### config.mk
export PLATFORM = asap7
export DESIGN_NAME = find_max_sequencer
export DESIGN_NICKNAME = d
export VERILOG_FILES = /design/src/rtl/find_max_pkg.sv /design/src/rtl/find_max_beat_fifo.sv /design/src/rtl/find_max_sequencer.sv
export SDC_FILE = /design/constraint.sdc
export NUM_CORES = 1
export LEC_CHECK = 0
export BUFFER_PORTS_ARGS = -buffer_cell BUFx2_ASAP7_75t_R
export CAP_MARGIN = 20
export CELL_PAD_IN_SITES_DETAIL_PLACEMENT = 1
export CELL_PAD_IN_SITES_GLOBAL_PLACEMENT = 1
export CORE_ASPECT_RATIO = 1.2
export CORE_MARGIN = 1.2
export CORE_UTILIZATION = 53
export CORNER = TC
export CTS_CLUSTER_SIZE = 16
export DETAILED_ROUTE_END_ITERATION = 6
export GPL_TIMING_DRIVEN = 0
export PLACE_DENSITY_LB_ADDON = 0.1
export SLEW_MARGIN = 20
export SYNTH_ARGS = -nofsm -noshare
export SYNTH_HDL_FRONTEND = slang
export SYNTH_SLANG_ARGS = --single-unit
### constraint.sdc
# times in ps, capacitances in fF
create_clock -name clk -period 740 [get_ports clk]
set_clock_uncertainty 10 [all_clocks]
set_input_delay 148 -clock clk [delete_from_list [all_inputs] [get_ports clk]]
set_output_delay 148 -clock clk [all_outputs]
set_load 2 [all_outputs]
### src/rtl/find_max_pkg.sv
// find_max_pkg
// Shared definitions for the find_MAX upstream sequencer: default
// parameter values, the sequencer state encoding and the beat layout.
// No ports (package).
package find_max_pkg;

    localparam int DEF_DATA_W     = 8;
    localparam int DEF_FIFO_DEPTH = 8;
    localparam int DEF_GAP_CYCLES = 1;
    localparam int DEF_RESULT_LAT = 2;

    // Sequencer states; encoding is fixed so dbg_state is stable across builds.
    typedef enum logic [2:0] {
        ST_IDLE    = 3'd0,
        ST_START   = 3'd1,
        ST_GAP     = 3'd2,
        ST_BEAT    = 3'd3,
        ST_WAIT    = 3'd4,
        ST_DRAIN   = 3'd5,
        ST_CAPTURE = 3'd6
    } state_t;

    // Beat layout at the default data width, MSB first: {a, b, c, instr, sel}.
    typedef struct packed {
        logic [DEF_DATA_W-1:0] a;
        logic [DEF_DATA_W-1:0] b;
        logic [DEF_DATA_W-1:0] c;
        logic [DEF_DATA_W-1:0] instr;
        logic [2:0]            sel;
    } beat_t;

    // Packed beat width for an arbitrary data width (same field order as beat_t).
    function automatic int beat_width(input int data_w);
        return 4 * data_w + 3;
    endfunction

endpackage

### src/rtl/find_max_beat_fifo.sv
// find_max_beat_fifo
// Synchronous FIFO holding buffered operand beats.
// Ports:
//   clk, rst_n     clock, asynchronous active-low reset (empties the FIFO)
//   i_push, i_data push request and data; ignored while full
//   i_pop          pop request; ignored while empty
//   o_head         entry at the read pointer (valid when !o_empty)
//   o_full, o_empty occupancy flags
// Pointers carry one extra wrap bit so full and empty are distinguishable.
// DEPTH must be a power of two, >= 2.
module find_max_beat_fifo
    import find_max_pkg::*;
#(
    parameter int WIDTH = beat_width(DEF_DATA_W),
    parameter int DEPTH = DEF_FIFO_DEPTH
) (
    input  logic             clk,
    input  logic             rst_n,
    input  logic             i_push,
    input  logic [WIDTH-1:0] i_data,
    input  logic             i_pop,
    output logic [WIDTH-1:0] o_head,
    output logic             o_full,
    output logic             o_empty
);

    localparam int AW = $clog2(DEPTH);

    logic [AW:0]      r_wr_ptr;
    logic [AW:0]      r_rd_ptr;
    logic [WIDTH-1:0] r_mem [DEPTH];

    logic w_full;
    logic w_empty;
    logic w_do_push;
    logic w_do_pop;

    assign w_empty   = (r_wr_ptr == r_rd_ptr);
    assign w_full    = (r_wr_ptr[AW] != r_rd_ptr[AW]) &&
                       (r_wr_ptr[AW-1:0] == r_rd_ptr[AW-1:0]);
    // Full blocks a push even when a pop happens in the same cycle.
    assign w_do_push = i_push && !w_full;
    assign w_do_pop  = i_pop && !w_empty;

    always_ff @(posedge clk or negedge rst_n) begin
        if (!rst_n) begin
            r_wr_ptr <= '0;
            r_rd_ptr <= '0;
        end else begin
            if (w_do_push) r_wr_ptr <= r_wr_ptr + {{AW{1'b0}}, 1'b1};
            if (w_do_pop)  r_rd_ptr <= r_rd_ptr + {{AW{1'b0}}, 1'b1};
        end
    end

    // Storage needs no reset; only entries between the pointers are ever read.
    always_ff @(posedge clk) begin
        if (w_do_push) r_mem[r_wr_ptr[AW-1:0]] <= i_data;
    end

    assign o_head  = r_mem[r_rd_ptr[AW-1:0]];
    assign o_full  = w_full;
    assign o_empty = w_empty;

endmodule

### src/rtl/find_max_sequencer.sv
// find_max_sequencer
// Replays an operation (header with beat count + buffered beats) into
// find_MAX as a start/count pulse followed by spaced valid beats, then
// after a fixed drain delay captures second_maximum and pulses res_valid.
// Ports:
//   clk, rst_n                     clock, asynchronous active-low reset
//   cmd_valid/cmd_ready/cmd_count  operation header handshake (0..7 beats)
//   beat_in_valid/beat_in_ready    beat handshake; beat_a/b/c, beat_instr, beat_sel
//   start, count                   operation start pulse and beat count to find_MAX
//   valid, data_A/B/C, instruction, select  beat stream to find_MAX (0 when !valid)
//   second_maximum                 result from find_MAX
//   res_valid, res_data            one-cycle result pulse, held result value
//   op_done_cnt                    completed operation counter (wraps)
//   busy                           high whenever not IDLE
//   dbg_state                      current sequencer state
// Handshakes: a transfer happens on a rising edge where valid && ready are
// both high; ready never depends combinationally on the matching valid.
module find_max_sequencer
    import find_max_pkg::*;
#(
    parameter int DATA_W     = DEF_DATA_W,
    parameter int FIFO_DEPTH = DEF_FIFO_DEPTH,
    parameter int GAP_CYCLES = DEF_GAP_CYCLES,
    parameter int RESULT_LAT = DEF_RESULT_LAT
) (
    input  logic              clk,
    input  logic              rst_n,
    input  logic              cmd_valid,
    output logic              cmd_ready,
    input  logic [2:0]        cmd_count,
    input  logic              beat_in_valid,
    output logic              beat_in_ready,
    input  logic [DATA_W-1:0] beat_a,
    input  logic [DATA_W-1:0] beat_b,
    input  logic [DATA_W-1:0] beat_c,
    input  logic [DATA_W-1:0] beat_instr,
    input  logic [2:0]        beat_sel,
    output logic              start,
    output logic [2:0]        count,
    output logic              valid,
    output logic [DATA_W-1:0] data_A,
    output logic [DATA_W-1:0] data_B,
    output logic [DATA_W-1:0] data_C,
    output logic [DATA_W-1:0] instruction,
    output logic [2:0]        select,
    input  logic [DATA_W-1:0] second_maximum,
    output logic              res_valid,
    output logic [DATA_W-1:0] res_data,
    output logic [7:0]        op_done_cnt,
    output logic              busy,
    output state_t            dbg_state
);

    localparam int BEAT_W = beat_width(DATA_W);
    // Timers count down to zero, so they are loaded with (length - 1).
    localparam logic [15:0] GAP_LAST   = 16'(GAP_CYCLES - 1);
    localparam logic [15:0] DRAIN_LAST = 16'(RESULT_LAT - 1);

    state_t            r_state;
    logic [2:0]        r_n;
    logic [2:0]        r_beat_cnt;
    logic [15:0]       r_timer;
    logic              r_start;
    logic [2:0]        r_count;
    logic              r_valid;
    logic [BEAT_W-1:0] r_beat;
    logic              r_res_valid;
    logic [DATA_W-1:0] r_res_data;
    logic [7:0]        r_done_cnt;

    logic [BEAT_W-1:0] w_head;
    logic              w_full;
    logic              w_empty;
    logic              w_pop;

    // The head is consumed on the BEAT cycle; it was already copied into the
    // registered beat outputs on the edge that entered BEAT.
    assign w_pop = (r_state == ST_BEAT);

    find_max_beat_fifo #(
        .WIDTH (BEAT_W),
        .DEPTH (FIFO_DEPTH)
    ) u_fifo (
        .clk     (clk),
        .rst_n   (rst_n),
        .i_push  (beat_in_valid),
        .i_data  ({beat_a, beat_b, beat_c, beat_instr, beat_sel}),
        .i_pop   (w_pop),
        .o_head  (w_head),
        .o_full  (w_full),
        .o_empty (w_empty)
    );

    always_ff @(posedge clk or negedge rst_n) begin
        if (!rst_n) begin
            r_state     <= ST_IDLE;
            r_n         <= '0;
            r_beat_cnt  <= '0;
            r_timer     <= '0;
            r_start     <= 1'b0;
            r_count     <= '0;
            r_valid     <= 1'b0;
            r_beat      <= '0;
            r_res_valid <= 1'b0;
            r_res_data  <= '0;
            r_done_cnt  <= '0;
        end else begin
            // Pulse outputs default to idle; states below raise them for one cycle.
            r_start     <= 1'b0;
            r_count     <= '0;
            r_valid     <= 1'b0;
            r_beat      <= '0;
            r_res_valid <= 1'b0;
            case (r_state)
                ST_IDLE: begin
                    if (cmd_valid) begin
                        r_n        <= cmd_count;
                        r_beat_cnt <= '0;
                        r_start    <= 1'b1;
                        r_count    <= cmd_count;
                        r_state    <= ST_START;
                    end
                end
                ST_START: begin
                    if (r_n == 3'd0) begin
                        r_timer <= DRAIN_LAST;
                        r_state <= ST_DRAIN;
                    end else begin
                        r_timer <= GAP_LAST;
                        r_state <= ST_GAP;
                    end
                end
                ST_GAP: begin
                    if (r_timer != 16'd0) begin
                        r_timer <= r_timer - 16'd1;
                    end else if (!w_empty) begin
                        r_valid <= 1'b1;
                        r_beat  <= w_head;
                        r_state <= ST_BEAT;
                    end else begin
                        r_state <= ST_WAIT;
                    end
                end
                ST_WAIT: begin
                    if (!w_empty) begin
                        r_valid <= 1'b1;
                        r_beat  <= w_head;
                        r_state <= ST_BEAT;
                    end
                end
                ST_BEAT: begin
                    r_beat_cnt <= r_beat_cnt + 3'd1;
                    if (r_beat_cnt + 3'd1 == r_n) begin
                        r_timer <= DRAIN_LAST;
                        r_state <= ST_DRAIN;
                    end else begin
                        r_timer <= GAP_LAST;
                        r_state <= ST_GAP;
                    end
                end
                ST_DRAIN: begin
                    if (r_timer != 16'd0) begin
                        r_timer <= r_timer - 16'd1;
                    end else begin
                        // Last drain edge: find_MAX has settled, take its result.
                        r_res_data  <= second_maximum;
                        r_res_valid <= 1'b1;
                        r_done_cnt  <= r_done_cnt + 8'd1;
                        r_state     <= ST_CAPTURE;
                    end
                end
                ST_CAPTURE: begin
                    r_state <= ST_IDLE;
                end
                default: begin
                    r_state <= ST_IDLE;
                end
            endcase
        end
    end

    assign cmd_ready     = (r_state == ST_IDLE);
    assign beat_in_ready = !w_full;
    assign busy          = (r_state != ST_IDLE);
    assign dbg_state     = r_state;

    assign start         = r_start;
    assign count         = r_count;
    assign valid         = r_valid;
    assign {data_A, data_B, data_C, instruction, select} = r_beat;
    assign res_valid     = r_res_valid;
    assign res_data      = r_res_data;
    assign op_done_cnt   = r_done_cnt;

endmodule

## Yosys cells after proc, flatten, opt, wreduce, memory -nomap -nowiden

Memories as Yosys holds them, arrays and structs flattened.
Cells that the tools add are included.

| storage, ports and cells | value |
|---|---|
| register bits after elaboration | 90 |
| memory bits (writable) | 280 |
| bits of input ports | 50 |
| output and inout port bits | 63 |
| word-level logic and storage cells | 79 |
| memories | 1 |

Memory list:

| memory | depth | width | rd ports | clocked after Yosys merged registers in | write ports | RTL line | text |
|---|---|---|---|---|---|---|---|
| u_fifo.r_mem | 8 | 35 | 1 | 0 | 1 | find_max_beat_fifo.sv:31 | `logic [WIDTH-1:0] r_mem [DEPTH];` |

| cells by class | value |
|---|---|
| add/sub/neg operators | 5 |
| equal/unequal tests | 14 |
| multiplexer cells | 28 |
| bitwise logic cells | 1 |
| reduce and logical (&&, ||, !) cells | 17 |

Operators by type and width:

| kind | count |
|---|---|
| 35-bit 2-to-1 mux | 2 |
| 35-bit one-hot mux with 2 select lines | 1 |
| 16-bit one-hot mux with 3 select lines | 1 |
| 3-bit 2-to-1 mux | 10 |
| 3-bit one-hot mux with 6 select lines | 1 |
| 16-bit 2-to-1 mux | 1 |
| 16-bit nonzero test | 1 |
| 16-bit by 1-bit subtractor with 16-bit output (second input constant) | 1 |
| 1-bit 2-to-1 mux | 10 |
| 4-bit by 1-bit adder with 4-bit output (second input constant) | 2 |
| 8-bit by 1-bit adder with 8-bit output (second input constant) | 1 |
| 2-bit inequality test (second input constant) | 4 |
| 2-bit AND reduction | 4 |
| 3-bit by 2-bit equality test with 1-bit output (second input constant) | 2 |
| 3-bit equality test | 2 |
| 3-bit equality test (second input constant) | 2 |
| 3-bit logical NOT | 2 |
| 3-bit one-hot mux with 2 select lines | 1 |
| 3-bit nonzero test | 2 |
| 4-bit equality test | 1 |
| 4-bit AND reduction | 1 |
| 3-bit by 1-bit adder with 3-bit output (second input constant) | 1 |
| 3-bit by 1-bit equality test with 1-bit output (second input constant) | 1 |
| 1-bit logical AND | 3 |
| other kinds (7) | 8 |

## Logic depth before layout (Yosys ltp)

Gate-level depths: netlist of the first run.

| logic depth | value |
|---|---|
| word-level depth | 6 |
| depth in mapped cells | 10 |
| mapped depth without buffers | 6 |

## Cells and area by module

Synthesis of the first run repeated with hierarchy kept, for this count alone.

| unflattened totals | value |
|---|---|
| cell total of the unflattened synthesis | 2044 |
| area, all modules | 263.359 sq um |

By module, submodules not included:

| module | times used | cells each | area an instance (sq um) | seq. area each (sq um) |
|---|---|---|---|---|
| find_max_beat_fifo | 1 | 1663 | 204.368 | 84.681 |
| find_max_sequencer | 1 | 381 | 58.991 | 31.085 |

## Worst setup path after synthesis of the first run

Ideal clock, no wire load.

| timing | value |
|---|---|
| kind | register to output |
| start point | register u_fifo.r_wr_ptr[2] |
| end point | output port beat_in_ready |
| arrival | 165.5 ps |
| setup slack | 416.5 ps |
| stages on the path, launching flop included | 5 |
| path buffers | 2 |
| cell sequence | DFFASRHQNx1 -> BUFx6f -> XOR2x1 -> OR4x1 -> BUFx6f |

| between the ends | value |
|---|---|
| cells in the longest elaborated chain, start to end | 3 |

RTL lines:

| element | RTL line | text |
|---|---|---|
| start, declared | find_max_beat_fifo.sv:29 | `logic [AW:0] r_wr_ptr;` |
| start signal, assigned | find_max_beat_fifo.sv:50 | `if (w_do_push) r_wr_ptr <= r_wr_ptr + {{AW{1'b0}}, 1'b1};` |
| 3-bit equality test | find_max_beat_fifo.sv:40 | `(r_wr_ptr[AW-1:0] == r_rd_ptr[AW-1:0]);` |
| 1-bit logical AND | find_max_beat_fifo.sv:39 | `assign w_full = (r_wr_ptr[AW] != r_rd_ptr[AW]) &&` |
| 1-bit logical NOT | find_max_sequencer.sv:183 | `assign beat_in_ready = !w_full;` |
| end, declared | find_max_sequencer.sv:32 | `output logic beat_in_ready,` |

No other way between the ends.

## Worst setup path after layout of the first run

Ends and elaborated chain as after synthesis.

==> results of run 1 <==
-- synth_stat cells (all sizes together) --
| cell | number | area, sq um |
|---|---|---|
| AO21 | 293 | 27.16 |
| DFFHQN | 280 | 81.65 |
| NOR2 | 266 | 26.19 |
| INV | 216 | 9.492 |
| NAND2 | 153 | 13.44 |
| OA211 | 142 | 16.56 |
| BUF | 133 | 13.12 |
| DFFASRHQN | 90 | 34.12 |
| OR3 | 76 | 6.648 |
| AND3 | 60 | 5.380 |
| OA21 | 45 | 4.593 |
| XNOR2 | 24 | 3.864 |
| AND2 | 21 | 1.837 |
| AND4 | 11 | 1.123 |
| XOR2 | 6 | 0.9914 |
| OR2 | 5 | 0.4374 |
| AOI21 | 4 | 0.4666 |
| AOI22 | 4 | 0.5832 |
| OAI21 | 3 | 0.3499 |
| AO32 | 2 | 0.2333 |
| AOI211 | 2 | 0.3499 |
| OR4 | 2 | 0.2041 |
| AND5 | 1 | 0.1166 |
| AO211 | 1 | 0.2333 |
| AO221 | 1 | 0.1458 |
| AOI221 | 1 | 0.2041 |
| NAND3 | 1 | 0.1604 |
| TIEHI | 1 | 0.04374 |
-- flip-flops by register name, indices dropped and copies added, names as in the netlist --
register         flops
u_fifo.r_mem       280
r_beat              35
r_timer             16
op_done_cnt          8
res_data             8
u_fifo.r_rd_ptr      4
u_fifo.r_wr_ptr      4
count                3
dbg_state            3
r_beat_cnt           3
r_n                  3
res_valid            1
start                1
valid                1
-- power by group through the flow --
stage                     logic, mW  registers, mW  clock network (mW)
after floorplan                1.32           1.26                   0
after global placement         1.52           1.27                   0
after detailed placement       1.54           1.28                   0
after CTS                      1.55           1.26               0.475
after global routing           1.63           1.28               0.493
final                          1.56           1.26               0.473
-- area by class of cell --
cell class	instances	area [sq um]	share of cell area
clock buffers	43	9.390	0.03384
well taps	174	5.074	0.01828
clock inverters	1	0.3791	0.001366
inverters	216	9.492	0.03420
tie cells	90	3.937	0.01419
repair buffers	114	9.069	0.03268
flip-flops and latches	370	115.8	0.4172
multi-input cells	1124	111.3	0.4010
plain buffers	133	13.12	0.04729
-- layout by cell type, fill, tap and decap left out, types with 11 or more instances in the layout --
| cell | synthesis | final |
|---|---|---|
| NOR2x1 | 216 | 216 |
| AND2x2 | 21 | 21 |
| AO21x1 | 188 | 188 |
| BUFx4f | 19 | 19 |
| BUFx3 | 16 | 16 |
| DFFHQNx1 | 280 | 280 |
| OR3x1 | 76 | 76 |
| AND3x1 | 58 | 58 |
| INVx1 | 213 | 213 |
| OA211x2 | 142 | 142 |
| TIEHIx1 | 1 | 90 |
| OA21x2 | 45 | 45 |
| NAND2x1 | 152 | 152 |
| XNOR2x2 | 23 | 23 |
| BUFx16f | 0 | 24 |
| BUFx2 | 80 | 207 |
| AO21x2 | 105 | 105 |
| NOR2x2 | 50 | 50 |
| DFFASRHQNx1 | 90 | 90 |
| AND4x1 | 11 | 11 |
-- critical path: stages (launching register included) --
cell and delay [ps]:
DFFASRHQNx1 60, BUFx6f 27, XOR2x1 26, OR4x1 40
BUFx6f 21, BUFx2 22
-- cell families (layout without fill, tap and decap cells) --
family	count (synthesis)	after routing
and+or+nand+nor	596	596
AOI/OAI and AO/OA	498	498
buffers and inverters	349	507
xor gates and xnor gates	30	30
other	1	90
DFF	370	370
-- worst paths after layout --
kind,slack (ps),end
setup / recovery,289,beat_in_ready
hold / removal,40,r_timer[1]
setup reg to reg,374,r_beat[22]
hold reg to reg,55,r_timer[15]
max in group asynchronous,596,r_beat[20]
min in group clk,55,r_timer[15]
-- per-stage QoR --
stage | cells | total power [mW] | hold WS, ps | worst slack, ps | area (sq um)
final | 2265 | 3.289 | 40.23 | 288.6 | 277.5
after CTS | 2265 | 3.293 | 36.66 | 285.7 | 277.5
after global routing | 2265 | 3.396 | 36.67 | 278.8 | 277.5
after floorplan | 1933 | 2.580 | 49.45 | 416.5 | 253.6
after global placement | 2219 | 2.797 | 51.84 | 376.7 | 266.8
after detailed placement | 2221 | 2.824 | 55.10 | 374.5 | 267.7
-- layer usage --
layer	vias to the layer above	track usage	routed length, um
M3	796	0.2694	3077
M6	0	0	0
M4	111	0.01622	444
M2	9657	0.2706	2167
M5	2	0.02239	148
M1	6386	-	-
M7	-	0	0
==> flow_metrics.env, run 1 <==
export IMPL_place_congestion=0.5689
export IMPL_ys_seq_elements=370
export IMPL_die_area_sq_um=581.5
export IMPL_dieWidth_um=22.21
export IMPL_drt_iter0_markers=409
export IMPL_track_usage=0.1201
export IMPL_path_max_fanout=8
export IMPL_synth_compound_area_frac=0.2038
export IMPL_cp_data_arrival_time_ps=293
export IMPL_synth_cell_types=40
export IMPL_nNetsFinal=2126
export IMPL_drt_wl_total_mm=5.839
export IMPL_die_h_um=26.18
export IMPL_cts_resized=0
export IMPL_drcViolationCount=0
export IMPL_cts_tree="built"
export IMPL_min_path_type="in -> async"
export IMPL_ir_drop_uv=3007
export IMPL_grt_pass1_vias=16410
export IMPL_core_area_sq_um=464.3
export IMPL_syn_to_final_growth_pct=11.14
export IMPL_status="finished, final reports clean"
export IMPL_htreeDepth=1
export IMPL_fmax_mhz=2215
export IMPL_setup_viol_count_final=0
export IMPL_p_switching_mw=1.153
export IMPL_fillers=3315
export IMPL_clkTransAtPathRegs_ps=14
export IMPL_rows=87
export IMPL_cts_sinks=370
export IMPL_cts_buffers=27
export IMPL_max_cap_violations=0
export IMPL_root_buffer="BUFx8"
export IMPL_pwr_share_seq=0.383
export IMPL_leakage_nw=220.7
export IMPL_max_clock_path_buffers=3
export IMPL_p_per_area_nw_per_um2=11850
export IMPL_syn_inst=1844
export IMPL_drtAntennaViolNets=0
export IMPL_synth_area_sq_um=249.7
export IMPL_io_buffers=112
export IMPL_wire_per_inst_um=2.578
export IMPL_layout_drive_gt1_share=0.3314
export IMPL_required_ps=582
export IMPL_cts_hold_buf=0
export IMPL_r2r_start="u_fifo.r_rd_ptr[0]"
export IMPL_swShare=0.3506
export IMPL_finalHoldViolCount=0
export IMPL_period_needed_ps=451.4
export IMPL_comb_power_share=0.473
export IMPL_tns_ps=0
export IMPL_reg2reg_depth=8
export IMPL_power_frac_clock=0.144
export IMPL_grt_pass1_wl_mm=8.874
export IMPL_final_core_util=0.5977
export IMPL_yosysWarnings=1
export IMPL_ios=113
export IMPL_slew_viol_final=0
export IMPL_cp_start_kind="register"
export IMPL_ys_seq_area_frac=0.4636
export IMPL_initial_core_util=0.5378
export IMPL_via_count=16950
export IMPL_viasPerCell=7.484
export IMPL_p_int_mw=2.136
export IMPL_worst_pin_slew_ps=112.4
export IMPL_clk_latency_ps=99
export IMPL_dp_hpwl_mm=4.138
export IMPL_cts_setup_buffers=0
export IMPL_synth_simple_gate_area_share=0.2224
export IMPL_rsz0062_at_grt="false"
export IMPL_diodes=0
export IMPL_relSlewSlack=0.6488
export IMPL_syn_mean_instance_area_sq_um=0.1354
export IMPL_synth_comb_area_leader="simple AND/OR/NAND/NOR gates"
export IMPL_synthAdderAreaFrac=0
export IMPL_grt_max_degree=45
export IMPL_overflow=0
export IMPL_drt_pass1_iter_count=4
export IMPL_crit_start="u_fifo.r_wr_ptr[2]"
export IMPL_timing_worst_setup_path_type="reg -> out"
export IMPL_end_kind="output pin"
export IMPL_period_share=0.6100
export IMPL_synth_xor_xnor_area_share=0.01944
Note: power is estimated with default switching activity, not from simulation.
==> run 2, diff against run 1 <==
- CORE_UTILIZATION: 53 -> 49
- clock period: 740 -> 460 ps (I/O delays scaled with it)
==> run 2 against run 1 <==
Sequential power grew 61%. Global-route usage shrank 0.87 points. Largest power group unchanged. Non-clock buffer count grew 4. Combinational power grew 60%. Clock power grew 61%. Final area grew 0.19%. Critical endpoint unchanged.
==> flow_metrics.env, run 2 (synthesis results as in run 1) <==
export IMPL_multi_input_area_sq_um=111.3
export IMPL_p_switching_mw=1.853
export IMPL_period_needed_ps=395.0
export IMPL_cp_data_arrival_time_ps=293
export IMPL_cts_sinks=370
export IMPL_wire_per_inst_um=2.601
export IMPL_rows=91
export IMPL_nNetsFinal=2130
export IMPL_register_area_sq_um=115.8
export IMPL_dp_hpwl_mm=4.199
export IMPL_worst_pin_slew_ps=93.77
export IMPL_crit_start="u_fifo.r_wr_ptr[2]"
export IMPL_place_congestion=0.5670
export IMPL_timing_worst_setup_path_type="reg -> out"
export IMPL_finalHoldViolCount=0
export IMPL_critPathMaxStageDelay_ps=60
export IMPL_max_cap_violations=0
export IMPL_layout_drive_gt1_share=0.3327
export IMPL_pwr_share_seq=0.383
export IMPL_clk_latency_ps=96
export IMPL_cp_start_kind="register"
export IMPL_slew_viol_final=0
export IMPL_drcViolationCount=0
export IMPL_largest_register_ffs=280
export IMPL_grt_pass1_wl_mm=8.887
export IMPL_rrSetupSlack_ps=96
export IMPL_period_share=0.8587
export IMPL_tns_ps=0
export IMPL_path_common_cell="BUFx6f"
export IMPL_reg2reg_depth=8
export IMPL_core_area_sq_um=504.2
export IMPL_placed_cells=2229
export IMPL_end_kind="output pin"
export IMPL_drt_pass1_iter_count=4
export IMPL_r2r_start="u_fifo.r_rd_ptr[0]"
export IMPL_p_per_area_nw_per_um2=19020
export IMPL_initial_core_util=0.4953
export IMPL_status="finished, final reports clean"
export IMPL_relSlewSlack=0.7070
export IMPL_io_buffers=112
export IMPL_layout_cells_most_common="DFFHQNx1"
export IMPL_drtAntennaViolNets=0
export IMPL_diodes=0
export IMPL_dieWidth_um=23.01
export IMPL_via_count=16820
export IMPL_track_usage=0.1114
export IMPL_viasPerCell=7.388
export IMPL_setup_viol_count_final=0
export IMPL_place_area_sq_um=268.0
export IMPL_overflow=0
export IMPL_ir_drop_uv=5555
export IMPL_leakage_nw=221.0
export IMPL_drt_iter0_markers=292
export IMPL_clkTransAtPathRegs_ps=15
export IMPL_htreeDepth=1
export IMPL_fillers=3463
export IMPL_comb_power_share=0.473
export IMPL_p_int_mw=3.436
export IMPL_required_ps=358
export IMPL_crit_path_end="beat_in_ready"
export IMPL_path_max_fanout=8
export IMPL_layout_common_cells="280 x DFFHQNx1, 216 x NOR2x1, 213 x INVx1"
export IMPL_grt_max_degree=43
export IMPL_crit_reg2reg_capture="r_beat[9]"
export IMPL_power_frac_clock=0.144
export IMPL_root_buffer="BUFx8"
export IMPL_grt_pass1_vias=16120
export IMPL_cts_resized=0
export IMPL_syn_to_final_growth_pct=11.35
export IMPL_fmax_mhz=2532
export IMPL_die_h_um=27.13
export IMPL_max_clock_path_buffers=3
export IMPL_drt_wl_total_mm=5.922
export IMPL_die_area_sq_um=624.1
export IMPL_min_path_type="in -> reg"
export IMPL_swShare=0.3503
export IMPL_cpMaxStageDelayCell="DFFASRHQNx1"
export IMPL_cts_buffers=27
export IMPL_layout_cells_non_filler=2277
export IMPL_ios=113
export IMPL_post_route_cell_area_sq_um=278.0
export IMPL_path_cells="BUFx6f > XOR2x1 > OR4x1 > BUFx6f > BUFx2"
export IMPL_rsz0062_at_grt="false"
export IMPL_cts_tree="built"
==> run 2: changes by cell type in the layout (fill, tap and decap cells not counted), sizes merged <==
cell	before	now
BUF	290	294
==> run 2: final cells by class <==
cell class,count,area share
Timing Repair Buffer,118,0.03367
Tie cell,90,0.01416
Clock inverter,1,0.001363
Tap cell,182,0.01909
Inverter,216,0.03414
Multi-Input combinational cell,1124,0.4002
Clock buffer,43,0.03377
Buffer,133,0.04720
Sequential cell,370,0.4164
==> run 2: repair_timing <==
item	in CTS	in global routing
setup buffers	0	0
hold endpoints to repair	9	1
hold buffers	3	1
==> run 2: worst min path at each step <==
stage / start / to / slack, ps / cells past startpoint
floorplan: r_timer[15] / r_timer[15] / 49 / 1
global placement: r_timer[15] / r_timer[15] / 52 / 1
detailed placement: r_timer[15] / r_timer[15] / 52 / 1
CTS: cmd_count[1] / count[1] / 0.1 / 2
global route: cmd_count[2] / count[2] / 0.1 / 2
finish: cmd_count[2] / count[2] / 4 / 2
==> run 2: power by group through the flow <==
stage | Clock (mW) | Sequential, mW | Combinational (mW)
6_report | 0.760 | 2.03 | 2.50
5_1_grt | 0.796 | 2.05 | 2.62
4_1_cts | 0.766 | 2.03 | 2.50
3_5_place_dp | 0 | 2.06 | 2.49
3_3_place_gp | 0 | 2.05 | 2.46
2_1_floorplan | 0 | 2.03 | 2.12
==> run 2: per-stage QoR <==
stage	setup slack [ps]	util	power (mW)	hold slack, ps
final	64.99	0.5514	5.289	3.803
after floorplan	139.1	-	4.150	49.45
after detailed placement	101.5	0.5315	4.546	51.94
after global routing	54.44	0.5514	5.467	0.1461
after global placement	103.3	0.5297	4.505	52.17
after CTS	60.91	0.5513	5.301	0.1070
==> run 2: metal layers <==
| layer | GRT usage | routed length [um] | vias up | share of wire |
|---|---|---|---|---|
| M1 | - | - | 6393 | - |
| M3 | 0.2505 | 3087 | 728 | 0.52 |
| M6 | 0 | 0 | 0 | 0 |
| M4 | 0.01453 | 382 | 92 | 0.065 |
| M7 | 0 | 0 | - | 0 |
| M5 | 0.01709 | 121 | 0 | 0.020 |
| M2 | 0.2545 | 2330 | 9609 | 0.39 |
==> run 2: worst max-delay path, delay by kind of cell, from the launching register on <==
family                    cells  cell delay, ps
xor gates and xnor gates      1              25
buffers and inverters         3              70
DFF                           1              60
and+or+nand+nor               1              41
==> run 3, diff against run 2 <==
- CELL_PAD_IN_SITES_GLOBAL_PLACEMENT: 1 -> 2
- CORE_UTILIZATION: 49 -> 41
- clock period: 460 -> 410 ps (I/O delays scaled with it)
==> run 3 against run 2 <==
Worst setup slack worse by 44 ps. Die area up 18%. Critical path depth down 1. Flip-flop and latch count unchanged. Sequential power up 12%. Via count up 0.39%. Clock-buffer cell count up 2. Register-to-register slack worse by 52 ps. Non-clock buffer count up 13. Combinational power up 13%. Global-route usage down 0.96 points. Final area up 0.56%. Critical endpoint unchanged. Largest cell class unchanged.
==> flow_metrics.env, run 3 (synthesis results as in run 1) <==
export IMPL_worst_pin_slew_ps=97.08
export IMPL_period_share=0.9486
export IMPL_max_clock_path_buffers=3
export IMPL_leakage_nw=222.1
export IMPL_setup_viol_count_final=0
export IMPL_ios=113
export IMPL_period_needed_ps=388.9
export IMPL_grt_max_degree=43
export IMPL_syn_to_final_growth_pct=11.97
export IMPL_drtAntennaViolNets=0
export IMPL_final_core_util=0.4656
export IMPL_min_path_type="in -> reg"
export IMPL_htreeDepth=1
export IMPL_cp_start_kind="register"
export IMPL_tns_ps=0
export IMPL_p_per_area_nw_per_um2=21320
export IMPL_rows=99
export IMPL_layout_drive_gt1_share=0.3374
export IMPL_place_area_sq_um=268.4
export IMPL_core_area_sq_um=600.5
export IMPL_drt_pass1_iter_count=4
export IMPL_cts_sinks=370
export IMPL_layout_cells_non_filler=2308
export IMPL_cts_tree="built"
export IMPL_overflow=0
export IMPL_layout_common_cells="280 x DFFHQNx1, 226 x BUFx2, 216 x NOR2x1"
export IMPL_slew_viol_final=0
export IMPL_fin_hold_ws_ps=7.200
export IMPL_initial_core_util=0.4158
export IMPL_drt_iter0_markers=288
export IMPL_path_max_fanout=4
export IMPL_multi_input_area_sq_um=111.3
export IMPL_dieWidth_um=24.93
export IMPL_path_cells="XOR2x2 > OR4x1 > BUFx6f > BUFx2"
export IMPL_max_cap_violations=0
export IMPL_clk_latency_ps=97
export IMPL_setup_slack_ps=21.08
export IMPL_largest_register_ffs=280
export IMPL_dp_slack_ps=48.34
export IMPL_required_ps=318
export IMPL_clkTransAtPathRegs_ps=15
export IMPL_layout_cells_most_common="DFFHQNx1"
export IMPL_root_buffer="BUFx8"
export IMPL_ir_drop_uv=5037
export IMPL_grt_pass1_vias=16070
export IMPL_fmax_mhz=2571
export IMPL_diodes=0
export IMPL_place_congestion=0.5566
export IMPL_power_total_mw=5.961
export IMPL_drcViolationCount=0
export IMPL_finalHoldViolCount=0
export IMPL_rsz0062_at_grt="false"
export IMPL_track_usage=0.1019
export IMPL_grt_pass1_wl_mm=9.310
export IMPL_io_buffers=112
export IMPL_critPathMaxStageDelay_ps=77
export IMPL_cpMaxStageDelayCell="DFFASRHQNx1"
export IMPL_drt_wl_total_mm=6.318
export IMPL_nNetsFinal=2143
export IMPL_via_count=16890
export IMPL_viasPerCell=7.317
export IMPL_post_route_cell_area_sq_um=279.6
export IMPL_wire_per_inst_um=2.737
export IMPL_die_h_um=29.43
export IMPL_dp_hpwl_mm=4.361
export IMPL_relSlewSlack=0.6966
export IMPL_register_area_sq_um=115.8
export IMPL_cts_buffers=27
export IMPL_cts_setup_buffers=0
export IMPL_cp_data_arrival_time_ps=297
export IMPL_status="finished, final reports clean"
export IMPL_fillers=3850
export IMPL_end_kind="output pin"
export IMPL_die_area_sq_um=733.7
export IMPL_timing_worst_setup_path_type="reg -> out"
export IMPL_placed_cells=2245
[run 3: power by group]
group	internal [mW]	leakage, nW	switching [mW]
Sequential	1.91	78.2	0.366
Clock	0.471	14.5	0.393
Combinational	1.49	129	1.34
Total	3.86	222	2.10
[run 3: worst paths after layout]
kind	start	endpoint	slack [ps]	depth (start not counted)
setup / recovery	u_fifo.r_wr_ptr[0]	beat_in_ready	21	4
max in group asynchronous	rst_n	r_beat[14]	330	3
setup reg to reg	u_fifo.r_rd_ptr[0]	r_beat[19]	44	8
hold / removal	beat_b[2]	u_fifo.r_mem[2][21]	7	2
hold reg to reg	r_timer[15]	r_timer[15]	53	1
min in group asynchronous	rst_n	r_n[1]	17	3
[run 3: worst max-delay path: cells and delay by family (launching register included)]
family                 cells  cell delay [ps]
flip-flops                 1               77
AND/OR/NAND/NOR            1               41
XOR/XNOR                   1               35
buffers and inverters      2               44
[run 3: layout make-up]
cell class	instances	share of cell area
buffer	133	0.04693
clock buffer	45	0.03411
clock inverter	1	0.001356
inverter	216	0.03395
multi-input combinational	1124	0.3980
sequential	370	0.4141
tap	198	0.02065
tie	90	0.01408
timing repair buffer	131	0.03687
[run 3: what timing repair did]
| action | in CTS | in global routing |
|---|---|---|
| hold endpoints to repair | 23 | 0 |
| hold buffers | 17 | 0 |
| gates resized for setup | 0 | 0 |
[run 3: per-layer routing]
metal,GRT usage,wire length [um]
M2,0.2375,2634
M3,0.2258,3229
M4,0.01430,339
M5,0.01426,115
M6,0,0
M7,0,0
